This design was run with modified .lib files in place of the original ASAP7 PDK's. Gate delays, capacitances and power were changed (see the excerpt below), so these are not the results of the original ASAP7. The PDK's .lef, .gds and wire RC files are unchanged.

### src/rtl/arp_pkg.sv
// Shared ARP constants and state type used by the reply transmitter and
// the word packing helper.
package arp_pkg;

    localparam logic [15:0] ARP_HTYPE_ETH  = 16'h0001;
    localparam logic [15:0] ARP_PTYPE_IPV4 = 16'h0800;
    localparam logic [7:0]  ARP_HLEN       = 8'd6;
    localparam logic [7:0]  ARP_PLEN       = 8'd4;
    localparam logic [15:0] ARP_OP_REQUEST = 16'h0001;
    localparam logic [15:0] ARP_OP_REPLY   = 16'h0002;
    localparam int          ARP_WORDS      = 7;
    localparam int          ARP_IDX_W      = 3;

    typedef enum logic {
        IDLE,
        SEND
    } arp_state_e;

endpackage

### src/rtl/arp_word_mux.sv
// Combinational packing of an ARP reply into 32-bit words. The sender
// fields are this node, the target fields are the peer being answered.
module arp_word_mux
    import arp_pkg::*;
(
    input  logic [ARP_IDX_W-1:0] idx_i,
    input  logic [47:0]          local_mac_i,
    input  logic [31:0]          local_ip_i,
    input  logic [47:0]          peer_mac_i,
    input  logic [31:0]          peer_ip_i,
    output logic [31:0]          word_o
);

    // Select the word for the given position in the seven-word packet.
    always_comb begin
        word_o = '0;
        case (idx_i)
            3'd0:    word_o = {ARP_HTYPE_ETH, ARP_PTYPE_IPV4};
            3'd1:    word_o = {ARP_HLEN, ARP_PLEN, ARP_OP_REPLY};
            3'd2:    word_o = local_mac_i[47:16];
            3'd3:    word_o = {local_mac_i[15:0], local_ip_i[31:16]};
            3'd4:    word_o = {local_ip_i[15:0], peer_mac_i[47:32]};
            3'd5:    word_o = peer_mac_i[31:0];
            3'd6:    word_o = peer_ip_i;
            default: word_o = '0;
        endcase
    end

endmodule

### src/rtl/arp_reply_tx.sv
// ARP reply transmitter: checks each parsed packet against the request
// match rule for this node and streams a seven-word reply when it matches.
// All stream outputs are registered; the next word is chosen from the
// next-state index so tx_data lines up with tx_valid/tx_last.
module arp_reply_tx
    import arp_pkg::*;
#(
    parameter logic [47:0] LOCAL_MAC = 48'h000A35010203,
    parameter logic [31:0] LOCAL_IP  = 32'hC0A8010A,
    parameter int          CNT_W     = 16
) (
    input  logic             clk,
    input  logic             rst,
    input  logic             req_valid,
    input  logic [15:0]      rx_hdr_type,
    input  logic [15:0]      rx_proto_type,
    input  logic [7:0]       rx_hdr_addr_length,
    input  logic [7:0]       rx_pro_addr_length,
    input  logic [15:0]      rx_operation,
    input  logic [47:0]      rx_send_hdr_addr,
    input  logic [31:0]      rx_send_ip_addr,
    input  logic [31:0]      rx_target_ip_addr,
    output logic [31:0]      tx_data,
    output logic             tx_valid,
    input  logic             tx_ready,
    output logic             tx_last,
    output logic             busy,
    output logic [CNT_W-1:0] reply_cnt,
    output logic [CNT_W-1:0] ignore_cnt,
    output logic [CNT_W-1:0] drop_cnt
);

    localparam logic [ARP_IDX_W-1:0] LAST_IDX = ARP_IDX_W'(ARP_WORDS - 1);
    localparam logic [CNT_W-1:0]     CNT_ONE  = CNT_W'(1);

    arp_state_e             state_q, state_d;
    logic [ARP_IDX_W-1:0]   idx_q, idx_d;
    logic [47:0]            mac_q, mac_d;
    logic [31:0]            ip_q, ip_d;
    logic                   valid_q, valid_d;
    logic                   last_q, last_d;
    logic [31:0]            data_q, data_d;
    logic [CNT_W-1:0]       reply_q, reply_d;
    logic [CNT_W-1:0]       ignore_q, ignore_d;
    logic [CNT_W-1:0]       drop_q, drop_d;
    logic                   is_match;
    logic [31:0]            next_word;

    // Decide whether the presented packet is an ARP request for our IP.
    always_comb begin
        is_match = (rx_hdr_type        == ARP_HTYPE_ETH)  &&
                   (rx_proto_type      == ARP_PTYPE_IPV4) &&
                   (rx_hdr_addr_length == ARP_HLEN)       &&
                   (rx_pro_addr_length == ARP_PLEN)       &&
                   (rx_operation       == ARP_OP_REQUEST) &&
                   (rx_target_ip_addr  == LOCAL_IP);
    end

    // Next-state logic for the reply sequencer and statistics counters.
    always_comb begin
        state_d  = state_q;
        idx_d    = idx_q;
        mac_d    = mac_q;
        ip_d     = ip_q;
        valid_d  = valid_q;
        last_d   = last_q;
        reply_d  = reply_q;
        ignore_d = ignore_q;
        drop_d   = drop_q;
        case (state_q)
            IDLE: begin
                if (req_valid) begin
                    if (is_match) begin
                        state_d = SEND;
                        idx_d   = '0;
                        mac_d   = rx_send_hdr_addr;
                        ip_d    = rx_send_ip_addr;
                        valid_d = 1'b1;
                        last_d  = 1'b0;
                    end else begin
                        ignore_d = ignore_q + CNT_ONE;
                    end
                end
            end
            SEND: begin
                if (req_valid) begin
                    drop_d = drop_q + CNT_ONE;
                end
                if (valid_q && tx_ready) begin
                    if (idx_q == LAST_IDX) begin
                        state_d = IDLE;
                        idx_d   = '0;
                        valid_d = 1'b0;
                        last_d  = 1'b0;
                        reply_d = reply_q + CNT_ONE;
                    end else begin
                        idx_d  = idx_q + 3'd1;
                        last_d = ((idx_q + 3'd1) == LAST_IDX);
                    end
                end
            end
            default: begin
                state_d = IDLE;
                valid_d = 1'b0;
                last_d  = 1'b0;
            end
        endcase
    end

    arp_word_mux u_word_mux (
        .idx_i       (idx_d),
        .local_mac_i (LOCAL_MAC),
        .local_ip_i  (LOCAL_IP),
        .peer_mac_i  (mac_d),
        .peer_ip_i   (ip_d),
        .word_o      (next_word)
    );

    // Drive zero on the data bus whenever no word is being presented.
    always_comb begin
        data_d = valid_d ? next_word : 32'h0;
    end

    // State register; reset aborts any reply in progress.
    always_ff @(posedge clk) begin
        if (rst) begin
            state_q  <= IDLE;
            idx_q    <= '0;
            mac_q    <= '0;
            ip_q     <= '0;
            valid_q  <= 1'b0;
            last_q   <= 1'b0;
            data_q   <= '0;
            reply_q  <= '0;
            ignore_q <= '0;
            drop_q   <= '0;
        end else begin
            state_q  <= state_d;
            idx_q    <= idx_d;
            mac_q    <= mac_d;
            ip_q     <= ip_d;
            valid_q  <= valid_d;
            last_q   <= last_d;
            data_q   <= data_d;
            reply_q  <= reply_d;
            ignore_q <= ignore_d;
            drop_q   <= drop_d;
        end
    end

    assign tx_data    = data_q;
    assign tx_valid   = valid_q;
    assign tx_last    = last_q;
    assign busy       = (state_q != IDLE);
    assign reply_cnt  = reply_q;
    assign ignore_cnt = ignore_q;
    assign drop_cnt   = drop_q;

endmodule

### config.mk
export PLATFORM = asap7
export DESIGN_NAME = arp_reply_tx
export DESIGN_NICKNAME = d
export VERILOG_FILES = /design/src/rtl/arp_pkg.sv /design/src/rtl/arp_word_mux.sv /design/src/rtl/arp_reply_tx.sv
export SDC_FILE = /design/constraint.sdc
export NUM_CORES = 1
export LEC_CHECK = 0
export BUFFER_PORTS_ARGS = -buffer_cell BUFx2_ASAP7_75t_R
export CORE_UTILIZATION = 26
export CORNER = WC
export CTS_BUF_LIST = BUFx8_ASAP7_75t_R BUFx16f_ASAP7_75t_R
export CTS_CLUSTER_DIAMETER = 8
export CTS_CLUSTER_SIZE = 8
export DETAILED_ROUTE_END_ITERATION = 6
export GPL_ROUTABILITY_DRIVEN = 0
export SETUP_SLACK_MARGIN = 10.0
export SYNTH_ARGS = -nofsm -noshare
export SYNTH_HDL_FRONTEND = slang
export SYNTH_SLANG_ARGS = --single-unit
export WC_NLDM_LIB_FILES = /design/modified/asap7sc7p5t_AO_RVT_SS_nldm_211120.lib /design/modified/asap7sc7p5t_INVBUF_RVT_SS_nldm_220122.lib /design/modified/asap7sc7p5t_OA_RVT_SS_nldm_211120.lib /design/modified/asap7sc7p5t_SIMPLE_RVT_SS_nldm_211120.lib /design/modified/asap7sc7p5t_SEQ_RVT_SS_nldm_220123.lib
### constraint.sdc
# times in ps, capacitances in fF
create_clock -name clk -period 700 [get_ports clk]
set_input_delay 140 -clock clk [delete_from_list [all_inputs] [get_ports clk]]
set_output_delay 140 -clock clk [all_outputs]
set_load 5 [all_outputs]
### asap7_excerpts/config.mk
# Excerpt of asap7/config.mk
# The design's config.mk overrides what is set with ?=.
export DONT_USE_CELLS          = *x1p*_ASAP7* *xp*_ASAP7*
export DONT_USE_CELLS          += SDF* ICG*
export IO_PLACER_H             ?= M4
export IO_PLACER_V             ?= M5
export PLACE_DENSITY ?= 0.60
export MIN_ROUTING_LAYER       ?= M2
export MIN_CLK_ROUTING_LAYER   ?= M4
export MAX_ROUTING_LAYER       ?= M7
### asap7_excerpts/tech.lef
# Excerpt of asap7/lef/asap7_tech_1x_201209.lef
LAYER M1
  TYPE ROUTING ;
  DIRECTION VERTICAL ;
  PITCH 0.036 ;
  WIDTH 0.018 ;
END M1
LAYER M2
  TYPE ROUTING ;
  DIRECTION HORIZONTAL ;
  WIDTH 0.018 ;
  PITCH 0.045 0.036 ;
END M2
LAYER M3
  TYPE ROUTING ;
  DIRECTION VERTICAL ;
  PITCH 0.036 ;
  WIDTH 0.018 ;
END M3
LAYER M4
  TYPE ROUTING ;
  DIRECTION HORIZONTAL ;
  PITCH 0.048 ;
  WIDTH 0.024 ;
END M4
LAYER M5
  TYPE ROUTING ;
  DIRECTION VERTICAL ;
  PITCH 0.048 ;
  WIDTH 0.024 ;
END M5
LAYER M6
  TYPE ROUTING ;
  DIRECTION HORIZONTAL ;
  PITCH 0.064 ;
  WIDTH 0.032 ;
END M6
LAYER M7
  TYPE ROUTING ;
  DIRECTION VERTICAL ;
  PITCH 0.064 ;
  WIDTH 0.032 ;
  TYPE ROUTING ;
  DIRECTION VERTICAL ;
END M7
# Excerpt of asap7/lef/asap7sc7p5t_28_R_1x_220121a.lef
SITE asap7sc7p5t
  CLASS CORE ;
  SIZE 0.054 BY 0.270 ;
END asap7sc7p5t
### asap7_excerpts/setRC.tcl
# Excerpt of asap7/setRC.tcl
# kohm/um and fF/um, for estimates until the routed wires are extracted.
set_layer_rc -layer M2 -resistance 4.62311E-02 -capacitance 1.84542E-01
set_layer_rc -layer M3 -resistance 3.63251E-02 -capacitance 1.53955E-01
set_layer_rc -layer M4 -resistance 2.03083E-02 -capacitance 1.89434E-01
set_layer_rc -layer M5 -resistance 1.93005E-02 -capacitance 1.71593E-01
set_layer_rc -layer M6 -resistance 1.18619E-02 -capacitance 1.76146E-01
set_layer_rc -layer M7 -resistance 1.25311E-02 -capacitance 1.47030E-01
set_wire_rc -signal -resistance 3.23151E-02 -capacitance 1.73323E-01
set_wire_rc -clock -resistance 5.13971E-02 -capacitance 1.44549E-01
### asap7_excerpts/modified/cells.lib
/* modified .lib (not the original values) */
/* An excerpt, not the whole library; the values are the modified ones that the flow read. Cells:
   for some kinds of gate, the type with the most instances after synthesis (run 1). It also covers
   part of the worst setup path after synthesis (run 1). Some of that path's arcs have their delay
   table, with only the index points near the path's slews and loads. Where several tables fit an
   arc's edges, the slowest sets its delay; tables that set no delay on this path are left out. The
   other tables are samples, cut to their first index points. All files have the units and
   conditions of the first. Other cells, attributes and tables are omitted. */
/* /design/modified/asap7sc7p5t_AO_RVT_SS_nldm_211120.lib (modified) */
library (asap7sc7p5t_AO_RVT_SS_nldm_211120) {
  delay_model : table_lookup;
  capacitive_load_unit (1,ff);
  leakage_power_unit : "1pW";
  time_unit : "1ps";
  voltage_unit : "1V";
  input_threshold_pct_fall : 50;
  input_threshold_pct_rise : 50;
  nom_voltage : 0.63;
  output_threshold_pct_fall : 50;
  output_threshold_pct_rise : 50;
  slew_lower_threshold_pct_fall : 10;
  slew_lower_threshold_pct_rise : 10;
  slew_upper_threshold_pct_fall : 90;
  slew_upper_threshold_pct_rise : 90;
  lu_table_template (delay_template_7x7_x1) {
    variable_1 : input_net_transition;
    variable_2 : total_output_net_capacitance;
  }
  cell (AOI21x1_ASAP7_75t_R) {
    area : 0.11664;
    leakage_power () {
      value : 1356.58;
    }
    pin (Y) {
      direction : output;
      function : "(!A1 * !B) + (!A2 * !B)";
      max_capacitance : 23.04;
      timing () {
        related_pin : "A1";
        timing_sense : negative_unate;
        timing_type : combinational;
        cell_rise (delay_template_7x7_x1) {
          index_1 ("5, 10, 20");
          index_2 ("0.36, 0.72");
          values ( \
            "8.06982, 9.71681", \
            "8.86638, 10.5254", \
            "10.3739, 12.1139" \
          );
        }
      }
    }
    pin (A1) {
      direction : input;
      capacitance : 1.07063;
    }
    pin (A2) {
      direction : input;
      capacitance : 0.920766;
    }
    pin (B) {
      direction : input;
      capacitance : 1.109;
    }
  }
}
/* /design/modified/asap7sc7p5t_INVBUF_RVT_SS_nldm_220122.lib (modified) */
library (asap7sc7p5t_INVBUF_RVT_SS_nldm_211120) {
  lu_table_template (delay_template_7x7_x1) {
    variable_1 : input_net_transition;
    variable_2 : total_output_net_capacitance;
  }
  cell (BUFx2_ASAP7_75t_R) {
    area : 0.0729;
    leakage_power () {
      value : 2338.52;
    }
    pin (Y) {
      direction : output;
      function : "A";
      max_capacitance : 92.16;
    }
    pin (A) {
      direction : input;
      capacitance : 0.521695;
    }
  }
  cell (BUFx6f_ASAP7_75t_R) {
    area : 0.1458;
    pin (Y) {
      direction : output;
      function : "A";
      max_capacitance : 184.32;
      timing () {
        related_pin : "A";
        timing_sense : positive_unate;
        timing_type : combinational;
        cell_fall (delay_template_7x7_x1) {
          index_1 ("40, 80");
          index_2 ("5.76, 11.52");
          values ( \
            "45.3516, 51.8662", \
            "57.4018, 64.3051" \
          );
        }
      }
    }
    pin (A) {
      direction : input;
      capacitance : 1.15282;
    }
  }
  cell (INVx1_ASAP7_75t_R) {
    area : 0.04374;
    leakage_power () {
      value : 763.731;
    }
    pin (Y) {
      direction : output;
      function : "!A";
      max_capacitance : 46.08;
      timing () {
        related_pin : "A";
        timing_sense : negative_unate;
        timing_type : combinational;
        cell_rise (delay_template_7x7_x1) {
          index_1 ("5, 10");
          index_2 ("0.72, 1.44");
          values ( \
            "12.2213, 17.9867", \
            "14.3978, 20.2029" \
          );
        }
      }
    }
    pin (A) {
      direction : input;
      capacitance : 0.688732;
    }
  }
}
/* /design/modified/asap7sc7p5t_OA_RVT_SS_nldm_211120.lib (modified) */
library (asap7sc7p5t_OA_RVT_SS_nldm_211120) {
  lu_table_template (delay_template_7x7_x1) {
    variable_1 : input_net_transition;
    variable_2 : total_output_net_capacitance;
  }
  power_lut_template (power_template_7x7_x1) {
    variable_1 : input_transition_time;
    variable_2 : total_output_net_capacitance;
  }
  cell (OA211x2_ASAP7_75t_R) {
    area : 0.11664;
    leakage_power () {
      value : 2805.9;
    }
    pin (Y) {
      direction : output;
      function : "(A1 * B * C) + (A2 * B * C)";
      max_capacitance : 92.16;
      timing () {
        related_pin : "B";
        timing_sense : positive_unate;
        timing_type : combinational;
        when : "(A1 * !A2 * C)";
        cell_rise (delay_template_7x7_x1) {
          index_1 ("20, 40");
          index_2 ("1.44, 2.88");
          values ( \
            "34.7502, 40.028", \
            "38.9488, 44.2103" \
          );
        }
      }
      internal_power () {
        related_pin : "C";
        when : "(!A1 * A2 * B)";
        rise_power (power_template_7x7_x1) {
          index_1 ("5, 10");
          index_2 ("1.44, 2.88, 5.76");
          values ( \
            "0.237937, 0.244172, 0.253037", \
            "0.236818, 0.243071, 0.252019" \
          );
        }
      }
    }
    pin (A1) {
      direction : input;
      capacitance : 0.543022;
    }
    pin (A2) {
      direction : input;
      capacitance : 0.577684;
    }
    pin (B) {
      direction : input;
      capacitance : 0.43793;
    }
    pin (C) {
      direction : input;
      capacitance : 0.450187;
    }
  }
}
/* /design/modified/asap7sc7p5t_SIMPLE_RVT_SS_nldm_211120.lib (modified) */
library (asap7sc7p5t_SIMPLE_RVT_SS_nldm_211120) {
  lu_table_template (delay_template_7x7_x1) {
    variable_1 : input_net_transition;
    variable_2 : total_output_net_capacitance;
  }
  power_lut_template (power_template_7x7_x1) {
    variable_1 : input_transition_time;
    variable_2 : total_output_net_capacitance;
  }
  cell (AND3x1_ASAP7_75t_R) {
    area : 0.08748;
    leakage_power () {
      value : 1718.89;
    }
    pin (Y) {
      direction : output;
      function : "(A * B * C)";
      max_capacitance : 46.08;
      timing () {
        related_pin : "A";
        timing_sense : positive_unate;
        timing_type : combinational;
        cell_rise (delay_template_7x7_x1) {
          index_1 ("5, 10");
          index_2 ("0.72, 1.44");
          values ( \
            "30.4212, 35.9553", \
            "31.5695, 37.071" \
          );
        }
      }
    }
    pin (A) {
      direction : input;
      capacitance : 0.658402;
    }
    pin (B) {
      direction : input;
      capacitance : 0.61336;
    }
    pin (C) {
      direction : input;
      capacitance : 0.612412;
    }
  }
  cell (NAND2x1_ASAP7_75t_R) {
    area : 0.08748;
    leakage_power () {
      value : 795.522;
    }
    pin (Y) {
      direction : output;
      function : "(!A) + (!B)";
      max_capacitance : 46.08;
      timing () {
        related_pin : "B";
        timing_sense : negative_unate;
        timing_type : combinational;
        cell_rise (delay_template_7x7_x1) {
          index_1 ("20, 40, 80, 160");
          index_2 ("0.72, 1.44");
          values ( \
            "22.4614, 28.5692", \
            "29.575, 37.6163", \
            "39.3896, 50.3196", \
            "52.828, 67.9369" \
          );
        }
      }
      internal_power () {
        related_pin : "B";
        rise_power (power_template_7x7_x1) {
          index_1 ("5, 10");
          index_2 ("0.72, 1.44");
          values ( \
            "0.230703, 0.237919", \
            "0.221228, 0.230263" \
          );
        }
      }
    }
    pin (A) {
      direction : input;
      capacitance : 1.23936;
    }
    pin (B) {
      direction : input;
      capacitance : 1.23875;
    }
  }
  cell (NOR2x1_ASAP7_75t_R) {
    area : 0.08748;
    leakage_power () {
      value : 892.67;
    }
    pin (Y) {
      direction : output;
      function : "(!A * !B)";
      max_capacitance : 46.08;
      timing () {
        related_pin : "A";
        timing_sense : negative_unate;
        timing_type : combinational;
        cell_rise (delay_template_7x7_x1) {
          index_1 ("5, 10");
          index_2 ("0.72, 1.44");
          values ( \
            "16.3153, 21.7559", \
            "18.2249, 23.7058" \
          );
        }
      }
    }
    pin (A) {
      direction : input;
      capacitance : 1.05303;
    }
    pin (B) {
      direction : input;
      capacitance : 1.07033;
    }
  }
  cell (OR4x1_ASAP7_75t_R) {
    area : 0.10206;
    leakage_power () {
      value : 908.996;
    }
    pin (Y) {
      direction : output;
      function : "(A) + (B) + (C) + (D)";
      max_capacitance : 46.08;
    }
    pin (A) {
      direction : input;
      capacitance : 0.637086;
    }
    pin (B) {
      direction : input;
      capacitance : 0.586362;
    }
    pin (C) {
      direction : input;
      capacitance : 0.581731;
    }
    pin (D) {
      direction : input;
      capacitance : 0.603688;
    }
  }
  cell (OR5x1_ASAP7_75t_R) {
    area : 0.11664;
    pin (Y) {
      direction : output;
      function : "(A) + (B) + (C) + (D) + (E)";
      max_capacitance : 46.08;
      timing () {
        related_pin : "E";
        timing_sense : positive_unate;
        timing_type : combinational;
        cell_fall (delay_template_7x7_x1) {
          index_1 ("5, 10, 20");
          index_2 ("0.72, 1.44");
          values ( \
            "65.6945, 72.289", \
            "66.7759, 73.3732", \
            "68.5535, 75.1391" \
          );
        }
      }
    }
    pin (A) {
      direction : input;
      capacitance : 0.555517;
    }
    pin (B) {
      direction : input;
      capacitance : 0.49995;
    }
    pin (C) {
      direction : input;
      capacitance : 0.498173;
    }
    pin (D) {
      direction : input;
      capacitance : 0.499645;
    }
    pin (E) {
      direction : input;
      capacitance : 0.54242;
    }
  }
  cell (XNOR2x2_ASAP7_75t_R) {
    area : 0.16038;
    leakage_power () {
      value : 3542.36;
    }
    pin (Y) {
      direction : output;
      function : "(A * B) + (!A * !B)";
      max_capacitance : 92.16;
      timing () {
        related_pin : "A";
        timing_sense : positive_unate;
        timing_type : combinational;
        when : "B";
        cell_rise (delay_template_7x7_x1) {
          index_1 ("5, 10, 20");
          index_2 ("1.44, 2.88, 5.76");
          values ( \
            "35.1262, 41.6088, 52.8095", \
            "36.584, 43.0688, 54.2707", \
            "39.4571, 45.9301, 57.1354" \
          );
        }
      }
    }
    pin (A) {
      direction : input;
      capacitance : 0.956322;
    }
    pin (B) {
      direction : input;
      capacitance : 0.910318;
    }
  }
}
/* /design/modified/asap7sc7p5t_SEQ_RVT_SS_nldm_220123.lib (modified) */
library (asap7sc7p5t_SEQ_RVT_SS_nldm_220123) {
  lu_table_template (delay_template_7x7) {
    variable_1 : input_net_transition;
    variable_2 : total_output_net_capacitance;
  }
  power_lut_template (passive_power_template_7x1) {
    variable_1 : input_transition_time;
  }
  cell (DFFHQNx1_ASAP7_75t_R) {
    area : 0.2916;
    leakage_power () {
      value : 3840.85;
    }
    pin (QN) {
      direction : output;
      function : "IQN";
      max_capacitance : 46.08;
      timing () {
        related_pin : "CLK";
        timing_sense : non_unate;
        timing_type : rising_edge;
        cell_rise (delay_template_7x7) {
          index_1 ("5, 10, 20");
          index_2 ("0.72, 1.44, 2.88");
          values ( \
            "56.4927, 62.7585, 73.0184", \
            "57.9744, 64.2359, 74.5007", \
            "60.9922, 67.2497, 77.5106" \
          );
        }
      }
    }
    pin (CLK) {
      direction : input;
      capacitance : 0.509167;
      internal_power () {
        when : "(!D * !QN)";
        fall_power (passive_power_template_7x1) {
          index_1 ("5, 10, 20");
          values ( \
            "0.622797, 0.619895, 0.614241" \
          );
        }
      }
    }
    pin (D) {
      direction : input;
      capacitance : 0.598188;
    }
    ff (IQN,IQNN) {
      clocked_on : "CLK";
      next_state : "!D";
    }
  }
}
# results with the modified .lib
* Cells and area after synthesis (run 1), for the excerpt's cell types
** Instances and area
- DFFHQNx1 :: count 166, total area 48.406 um^2
- OA211x2 :: count 118, total area 13.764 um^2
- INVx1 :: count 114, total area 4.986 um^2
- NAND2x1 :: count 108, total area 9.448 um^2
- OR4x1 :: count 41, total area 4.184 um^2
- BUFx2 :: count 36, total area 2.624 um^2
- AND3x1 :: count 35, total area 3.062 um^2
- OR5x1 :: count 21, total area 2.449 um^2
- XNOR2x2 :: count 19, total area 3.047 um^2
- AOI21x1 :: count 19, total area 2.216 um^2
- NOR2x1 :: count 11, total area 0.962 um^2
- BUFx6f :: count 4, total area 0.583 um^2
- types not in the excerpt (22) :: count 178, total area 17.744 um^2
- all cells :: count 870, total area 113.476 um^2

* Slew, load and delay along the worst setup path after synthesis (run 1)
No wires, ideal clock.
** Start of the path
- Path type :: input-to-reg
- Input arrival :: 140.0 ps
** Arc by arc
- OR4x1 :: arc D to Y, edge in and out fall to fall, slew at the input 0.0 ps, load capacitance 0.54 fF, arc delay 50.5 ps, output arrival 190.5 ps
- OR5x1 :: arc E to Y, edge in and out fall to fall, slew at the input 19.1 ps, load capacitance 0.60 fF, arc delay 67.3 ps, output arrival 257.8 ps
- OR4x1 :: arc D to Y, edge in and out fall to fall, slew at the input 23.1 ps, load capacitance 1.50 fF, arc delay 62.3 ps, output arrival 320.1 ps
- OR5x1 :: arc B to Y, edge in and out fall to fall, slew at the input 28.5 ps, load capacitance 3.01 fF, arc delay 80.6 ps, output arrival 400.7 ps
- BUFx6f :: arc A to Y, edge in and out fall to fall, slew at the input 46.6 ps, load capacitance 7.59 fF, arc delay 49.4 ps, output arrival 450.1 ps
- BUFx4f :: arc A to Y, edge in and out fall to fall, slew at the input 24.3 ps, load capacitance 7.15 fF, arc delay 45.7 ps, output arrival 495.8 ps
- BUFx3 :: arc A to Y, edge in and out fall to fall, slew at the input 29.1 ps, load capacitance 12.39 fF, arc delay 62.3 ps, output arrival 558.1 ps
- NAND2x1 :: arc B to Y, edge in and out fall to rise, slew at the input 55.3 ps, load capacitance 0.44 fF, arc delay 29.7 ps, output arrival 587.8 ps
- OA211x2 :: arc B to Y, edge in and out rise to rise, slew at the input 32.1 ps, load capacitance 0.60 fF, arc delay 34.2 ps, output arrival 622.0 ps
** End of the path
- Data arrival time :: 622.0 ps
- Data required time :: 676.7 ps
- Path slack :: 54.6 ps

# results with the modified .lib
==> results of run 1 <==
per-stage QoR:
step | utilization, % | setup slack (ps) | power (mW) | cell area [sq um] | hold WS, ps
final | 33.2 | 84.0 | 0.739 | 144 | 47.3
after floorplan | - | 54.6 | 0.327 | 113 | 59.2
after global routing | 33.2 | 72.7 | 0.754 | 144 | 39.7
after detailed placement | 31.5 | -22.1 | 0.354 | 136 | 61.9
after CTS | 33.2 | 92.2 | 0.744 | 144 | 42.8
after global placement | 31.5 | -13.9 | 0.354 | 136 | 61.1
cells in the mapped netlist:
cell      instances  area (sq um)
OA31x2            1         0.219
AND4x1            2         0.204
INVx1           114          4.99
OR3x2             1         0.102
AO32x1            1         0.117
AO21x1           15          1.31
OR5x2             2         0.262
BUFx4f            1         0.117
BUFx3            14          1.22
OR4x2             3         0.350
AO221x1           1         0.146
AND2x2           28          2.45
AND5x1            3         0.350
OA21x2           33          3.37
OR5x1            21          2.45
XNOR2x1           1         0.175
OR3x1            35          3.06
NAND2x1         108          9.45
AOI211x1          3         0.525
NOR2x1           11         0.962
AND3x1           35          3.06
DFFHQNx1        166          48.4
OR4x1            41          4.18
AND2x4            1         0.146
XNOR2x2          19          3.05
OR2x2            12          1.05
OA211x2         118          13.8
INVx2             1        0.0583
NOR3x1            4         0.642
BUFx6f            4         0.583
AOI21x1          19          2.22
BUFx2            36          2.62
OAI21x1          15          1.75
OR2x4             1         0.117
worst reg2reg max path, stage delays in order (launching register included):
cell,delay (ps)
DFFHQNx1,112
AND2x2,62
INVx1,31
OR2x2,37
OR5x1,74
BUFx6f,51
BUFx10,80
NAND2x1,87
OA211x2,38
OA21x2,25
state kept, by name, summed over array words and instances (netlist names):
signal	flops
ignore_cnt	16
mac_q	48
tx_data	32
idx_q	3
reply_cnt	16
tx_last	1
busy	1
drop_cnt	16
ip_q	32
tx_valid	1
logic make-up after synthesis:
logic type,Yosys count
buffers and inverters,170
flip-flops,166
XOR/XNOR,20
AO/OA/AOI/OAI,206
AND/OR/NAND/NOR,308
area by class of cell:
class / count / area share, %
clock buffers: 20 / 4.05
clock inverters: 12 / 1.32
inverters: 115 / 3.53
multi-input cells: 534 / 38.5
flip-flops and latches: 166 / 33.6
well taps: 154 / 3.12
repair buffers: 296 / 15.9
worst max path at each step:
stage / endpoint / startpoint / slack (ps) / cells after the start
after CTS: reply_cnt[14] / busy / 92 / 8
after global placement: tx_data[29] / rx_hdr_type[5] / -14 / 10
after global routing: tx_data[2] / busy / 73 / 9
final: tx_data[6] / busy / 84 / 9
after floorplan: ip_q[0] / rx_hdr_type[5] / 55 / 9
after detailed placement: tx_data[29] / rx_hdr_type[5] / -22 / 10
layer usage:
| metal | share of wire (%) | up-vias |
|---|---|---|
| M1 | - | 3546 |
| M2 | 40 | 4723 |
| M3 | 44 | 548 |
| M4 | 11 | 143 |
| M5 | 5.3 | 6 |
| M6 | 0 | 4 |
| M7 | 0 | - |
power groups by stage:
stage | Sequential (mW) | Clock (mW) | Combinational (mW)
floorplan | 0.317 | 0 | 0.0101
global placement | 0.317 | 0 | 0.0372
detailed placement | 0.317 | 0 | 0.0374
CTS | 0.306 | 0.400 | 0.0374
global route | 0.306 | 0.410 | 0.0386
finish | 0.306 | 0.396 | 0.0373
==> impl_metrics.py, run 1 <==
metrics = {
    "timing": {
        "maxSlewHeadroom_pct": 44.2,
        "finalSetupTns_ps": 0,
        "finClkSkew_ps": 11.4,
        "drv_slew": 0,
        "post-route-min-period_ps": 616,
        "max_freq_mhz": 1620,
        "finalHoldViolations": 0,
        "fin_crit_sh_pct": 88.0,
        "setup_viol": 0,
        "grt_setup_unrepaired": "false",
        "worst_pin_slew_ps": 179,
    },
    "logic_synthesis": {
        "postSynthCellCount": 870,
        "yosysUniqueCellTypes": 34,
        "synthAdderAreaFrac_pct": 0,
        "syn_avg_cell_area_sq_um": 0.130,
        "synthSimpleGateAreaFrac_pct": 25.4,
        "syn-num-nets": 1050,
        "synth-seq-cells": 166,
        "ys_seq_area_share_pct": 42.7,
        "synth_compound_area_share_pct": 20.6,
        "yosysWarnings": 1,
        "syn_area_sq_um": 113,
        "synth_comb_area_leader": "simple AND/OR/NAND/NOR gates",
        "synth-xor-area-share_pct": 2.84,
    },
    "finish": {
        "multi_input_area_sq_um": 55.5,
        "final_cells": 1297,
        "layout_common_cells": "277 x BUFx2, 166 x DFFHQNx1, 118 x OA211x2",
        "final_common_cell": "BUFx2",
        "layout-drive-gt1-share_pct": 48.0,
        "areaGrowthSynthToFinish_pct": 26.9,
        "seqCellArea_sq_um": 48.4,
        "nNetsFinal": 1310,
        "diodes": 0,
        "nFillCells": 2031,
    },
    "worst_setup_path": {
        "r2r_setup_slack_ps": 84,
        "r2r_start": "busy",
        "worst-path-max-fanout": 55,
        "max_stage_delay_ps": 112,
        "crit_buf_inv": 3,
        "crit_path_cell_trace": "AND2x2, INVx1, OR2x2, OR5x1, BUFx6f, BUFx10, NAND2x1, OA211x2, OA21x2",
        "crit_arrival_ps": 732,
        "r2r_end": "tx_data[6]",
        "cpMaxStageDelayCell": "DFFHQNx1",
        "required_ps": 816,
        "r2r_cells": 9,
        "cp-end-kind": "flop",
        "cpLargestDelayFamily": "simple AND/OR/NAND/NOR gates",
        "crit_type": "flop to flop",
        "critPathLaunchType": "flop",
    },
    "die": {
        "io_pins": 263,
        "start_util_pct": 26.2,
        "coreArea_sq_um": 433,
        "die_w_um": 22.9,
        "fp.dieH_um": 22.9,
        "rows": 77,
        "dieArea_sq_um": 524,
    },
    "worst_hold_path": {
        "min_path_type": "input port to flop",
        "whs_path_depth": 2,
        "min_to": "ip_q[13]",
        "hold_path.startpoint": "rx_send_ip_addr[13]",
    },
    "place": {
        "post-dp-hpwl_mm": 2.38,
        "dp_cells": 1265,
        "port_buffers": 262,
    },
    "power_and_ir_drop": {
        "p_seq_share_pct": 41.4,
        "p_sw_uw": 127,
        "internal_power_uw": 610,
        "pwr-share-clk_pct": 53.6,
        "ir_worst_vdd_uv": 2610,
        "power.share.combinational_pct": 5.0,
        "powerDensity_nw_per_um2": 5130,
        "swShare_pct": 17.1,
        "p_leak_nw": 2360,
    },
    "global_routing": {
        "grt_max_degree": 56,
        "grtUsagem3_pct": 12.6,
        "use_m4_pct": 3.60,
        "top_usage_layer": "M2",
        "grt_pass1_vias": 8542,
        "grt_pass1_wl_mm": 4.55,
        "grt_util_all_layers_pct": 6.96,
        "grt_util_m2_pct": 15.2,
        "grt_overflow": 0,
    },
    "clocking": {
        "numCtsBuffers": 17,
        "cts_resized": 0,
        "cts_setup_buffers": 0,
        "cts_max_level": 4,
        "clk_pin_slew_ps": 27,
        "clkSinkCount": 166,
        "cts_root_buf": "BUFx8",
        "cts_hold_buf": 0,
        "clockBufferDepth": 2,
        "cts_tree": "done",
        "clock_latency_ps": 139,
    },
    "detailed_routing": {
        "totalWireLength_mm": 3.05,
        "wl_m4_um": 326,
        "wl_m3_mm": 1.34,
        "drt-m2-wl_mm": 1.23,
        "viasPerCell": 6.92,
        "via_count": 8970,
        "postRouteAntennaNets": 0,
        "drc": 0,
        "first_pass_iters": 4,
        "wl_per_cell_um": 2.35,
        "drt_iter0_drc": 188,
    },
    "run": {
        "cap_violations": 0,
    },
    "run_status": {
        "status": "finished clean",
    },
}
Power figures use the tool's default switching activity.
==> run 2, diff against run 1 <==
--- a/config.mk
+++ b/config.mk
@@ -5,6 +5,7 @@
 export SDC_FILE = /design/constraint.sdc
 export NUM_CORES = 1
 export LEC_CHECK = 0
+export ABC_AREA = 1
 export BUFFER_PORTS_ARGS = -buffer_cell BUFx2_ASAP7_75t_R
 export CORE_UTILIZATION = 26
 export CORNER = WC
# results with the modified .lib
==> run 2 against run 1 <==
  * Hold slack lost 11 ps
  * Flip-flop and latch count did not move
  * Clock-buffer cell count unchanged
  * Die area up 18%
  * Utilization fell by 1.6 points
  * Sequential share of layout area decreased by 4.0 points
  * Critical endpoint is now reply_cnt[10]
  * Largest cell class unchanged
==> impl_metrics.py, run 2 <==
metrics = {
    "run_status": {
        "status": "finished clean",
    },
    "clocking": {
        "cts_hold_buf": 0,
        "cts_setup_buffers": 0,
        "clockBufferDepth": 2,
        "cts_root_buf": "BUFx8",
        "cts_max_level": 4,
        "cts_resized": 0,
        "clk_pin_slew_ps": 26,
        "clock_latency_ps": 147,
        "cts_tree": "done",
        "numCtsBuffers": 17,
        "clkSinkCount": 166,
    },
    "power_and_ir_drop": {
        "swShare_pct": 17.0,
        "pwr-share-clk_pct": 52.2,
        "p_leak_nw": 2450,
        "ir_worst_vdd_uv": 1970,
        "p_sw_uw": 125,
        "power.share.combinational_pct": 6.4,
        "powerDensity_nw_per_um2": 4520,
        "internal_power_uw": 611,
        "p_seq_share_pct": 41.4,
    },
    "logic_synthesis": {
        "yosysWarnings": 1,
        "synthArstFlopShare_pct": 0,
        "syn-num-nets": 1297,
        "ys_seq_area_share_pct": 35.7,
        "syn_area_sq_um": 135,
        "postSynthCellCount": 1117,
        "synth.most_common_cell": "DFFHQNx1",
        "ys_top_cells_by_count": "166 x DFFHQNx1, 147 x NOR2x1, 129 x AOI21x1, 127 x INVx1, 123 x AND2x2",
        "yosys.area.top_type": "DFFHQNx1",
        "synth_area_leaders": "DFFHQNx1 36%, AOI21x1 11%, NOR2x1 9.5%",
        "synth-seq-cells": 166,
        "syn_avg_cell_area_sq_um": 0.121,
        "synth_ff_type": "DFFHQNx1",
        "yosysTopAreaCellShare_pct": 35.7,
        "yosysUniqueCellTypes": 34,
    },
    "timing": {
        "post-route-min-period_ps": 605,
        "finalHoldViolations": 0,
        "finClkSkew_ps": 15.8,
        "finalSetupTns_ps": 0,
        "drv_slew": 0,
        "setup_viol": 0,
        "worst_pin_slew_ps": 200,
        "fin_crit_sh_pct": 86.5,
        "maxSlewHeadroom_pct": 37.5,
        "layout_setup_ws_ps": 94.6,
        "max_freq_mhz": 1650,
        "grt_setup_unrepaired": "false",
    },
    "worst_hold_path": {
        "min_to": "ip_q[9]",
        "whs_path_depth": 3,
        "hold_path.startpoint": "rx_send_ip_addr[9]",
        "min_path_type": "input port to flop",
    },
    "finish": {
        "final_common_cell": "BUFx2",
        "layout-drive-gt1-share_pct": 37.9,
        "largest_reg_flops": 48,
        "nNetsFinal": 1543,
        "regMostFlops": "mac_q",
        "final_cells": 1543,
        "postLayoutCellArea_sq_um": 164,
        "diodes": 0,
        "layout_common_cells": "269 x BUFx2, 166 x DFFHQNx1, 147 x NOR2x1",
        "areaGrowthSynthToFinish_pct": 20.7,
    },
    "global_routing": {
        "grt_overflow": 0,
        "grt_max_degree": 69,
        "grt_pass1_vias": 10093,
        "grt_util_all_layers_pct": 7.08,
        "grt_pass1_wl_mm": 5.39,
    },
    "worst_setup_path": {
        "cp-end-kind": "flop",
        "r2r_start": "busy",
        "r2r_end": "reply_cnt[10]",
        "path_common_cell": "AND3x1",
        "crit_type": "flop to flop",
        "r2r_setup_slack_ps": 95,
        "required_ps": 836,
        "max_stage_delay_ps": 112,
        "worst-path-max-fanout": 14,
        "crit_path_cell_trace": "INVx3, AND3x1, AND2x4, AND3x1, AND3x1, AND3x1, AND3x1, INVx1, AND3x1",
        "r2r_cells": 9,
        "crit_arrival_ps": 741,
        "cpMaxStageDelayCell": "DFFHQNx1",
        "critPathLaunchType": "flop",
    },
    "place": {
        "dpl-instance-area_sq_um": 157,
        "port_buffers": 262,
        "pre_cts_slack_ps": 49.9,
        "post-dp-hpwl_mm": 2.70,
        "dp_cells": 1512,
    },
    "die": {
        "rows": 84,
        "fp.dieH_um": 24.8,
        "die_w_um": 24.8,
        "io_pins": 263,
        "dieArea_sq_um": 616,
        "start_util_pct": 26.2,
        "coreArea_sq_um": 517,
    },
    "detailed_routing": {
        "first_pass_iters": 3,
        "postRouteAntennaNets": 0,
        "drt-m2-wl_mm": 1.46,
        "viasPerCell": 6.74,
        "wl_per_cell_um": 2.31,
        "drt_iter0_drc": 141,
        "drc": 0,
        "wl_m3_mm": 1.59,
        "wl_m4_um": 383,
        "totalWireLength_mm": 3.56,
        "via_count": 10395,
    },
    "run": {
        "cap_violations": 0,
    },
}
[run 2: changes by cell type after synthesis, moves of 27 or more]
cell	previous run	this run
OR4x1	41	11
NOR2x1	11	147
OR3x1	35	7
AO21x1	15	90
OA21x2	33	60
AOI21x1	19	129
OA211x2	118	1
AND3x1	35	95
NAND2x1	108	9
AND2x2	28	123
[run 2: per-stage QoR]
stage                     utilization [%]  hold slack [ps]  power, mW
after floorplan                         -             59.2      0.334
after global placement               30.3             60.8      0.364
after detailed placement             30.3             61.2      0.364
after CTS                            31.6             31.2      0.744
after global routing                 31.6             26.4      0.755
final                                31.6             36.2      0.739
[run 2: routing by layer]
layer,GRT usage [%],up-vias,part of all wire (%)
M3,13.2,540,45
M4,4.00,130,11
M5,2.05,0,3.6
M2,15.5,5536,41
M7,0,-,0
M1,-,4189,-
M6,0,0,0
[run 2: critical path, delay by kind of cell (launching register included)]
| family | cells | cell delay, ps |
|---|---|---|
| DFF | 1 | 112 |
| buffers and inverters | 2 | 100 |
| and+or+nand+nor | 7 | 380 |
[run 2: power groups by stage]
stage          logic, mW  registers, mW  clock network, mW
2_1_floorplan     0.0173          0.317                  0
3_3_place_gp      0.0472          0.317                  0
3_5_place_dp      0.0474          0.317                  0
4_1_cts           0.0475          0.306              0.390
5_1_grt           0.0489          0.306              0.400
6_report          0.0471          0.306              0.386
[run 2: final cells by class]
class / instances / area, sq um
fillers: 2423 / 353
multi-input cells: 761 / 75.8
flip-flops and latches: 166 / 48.4
repair buffers: 282 / 21.4
inverters: 135 / 6.12
clock buffers: 20 / 5.83
well taps: 168 / 4.90
clock inverters: 11 / 1.12
[run 2: worst max path at each step]
stage                           from  cells past startpoint            end
2_1_floorplan   rx_target_ip_addr[1]                     13    tx_data[10]
3_3_place_gp   rx_target_ip_addr[22]                     11      mac_q[14]
3_5_place_dp   rx_target_ip_addr[22]                     11      mac_q[14]
4_1_cts                         busy                      9  reply_cnt[10]
5_1_grt                         busy                     10    tx_data[23]
6_report                        busy                      9  reply_cnt[10]
[run 2: cells by family after synthesis]
kind of cell,after synthesis,synth area share [%]
and+or+nand+nor,415,27.4
xor gates and xnor gates,4,0.474
AOI/OAI and AO/OA,342,28.1
buffers and inverters,190,8.35
DFF,166,35.7
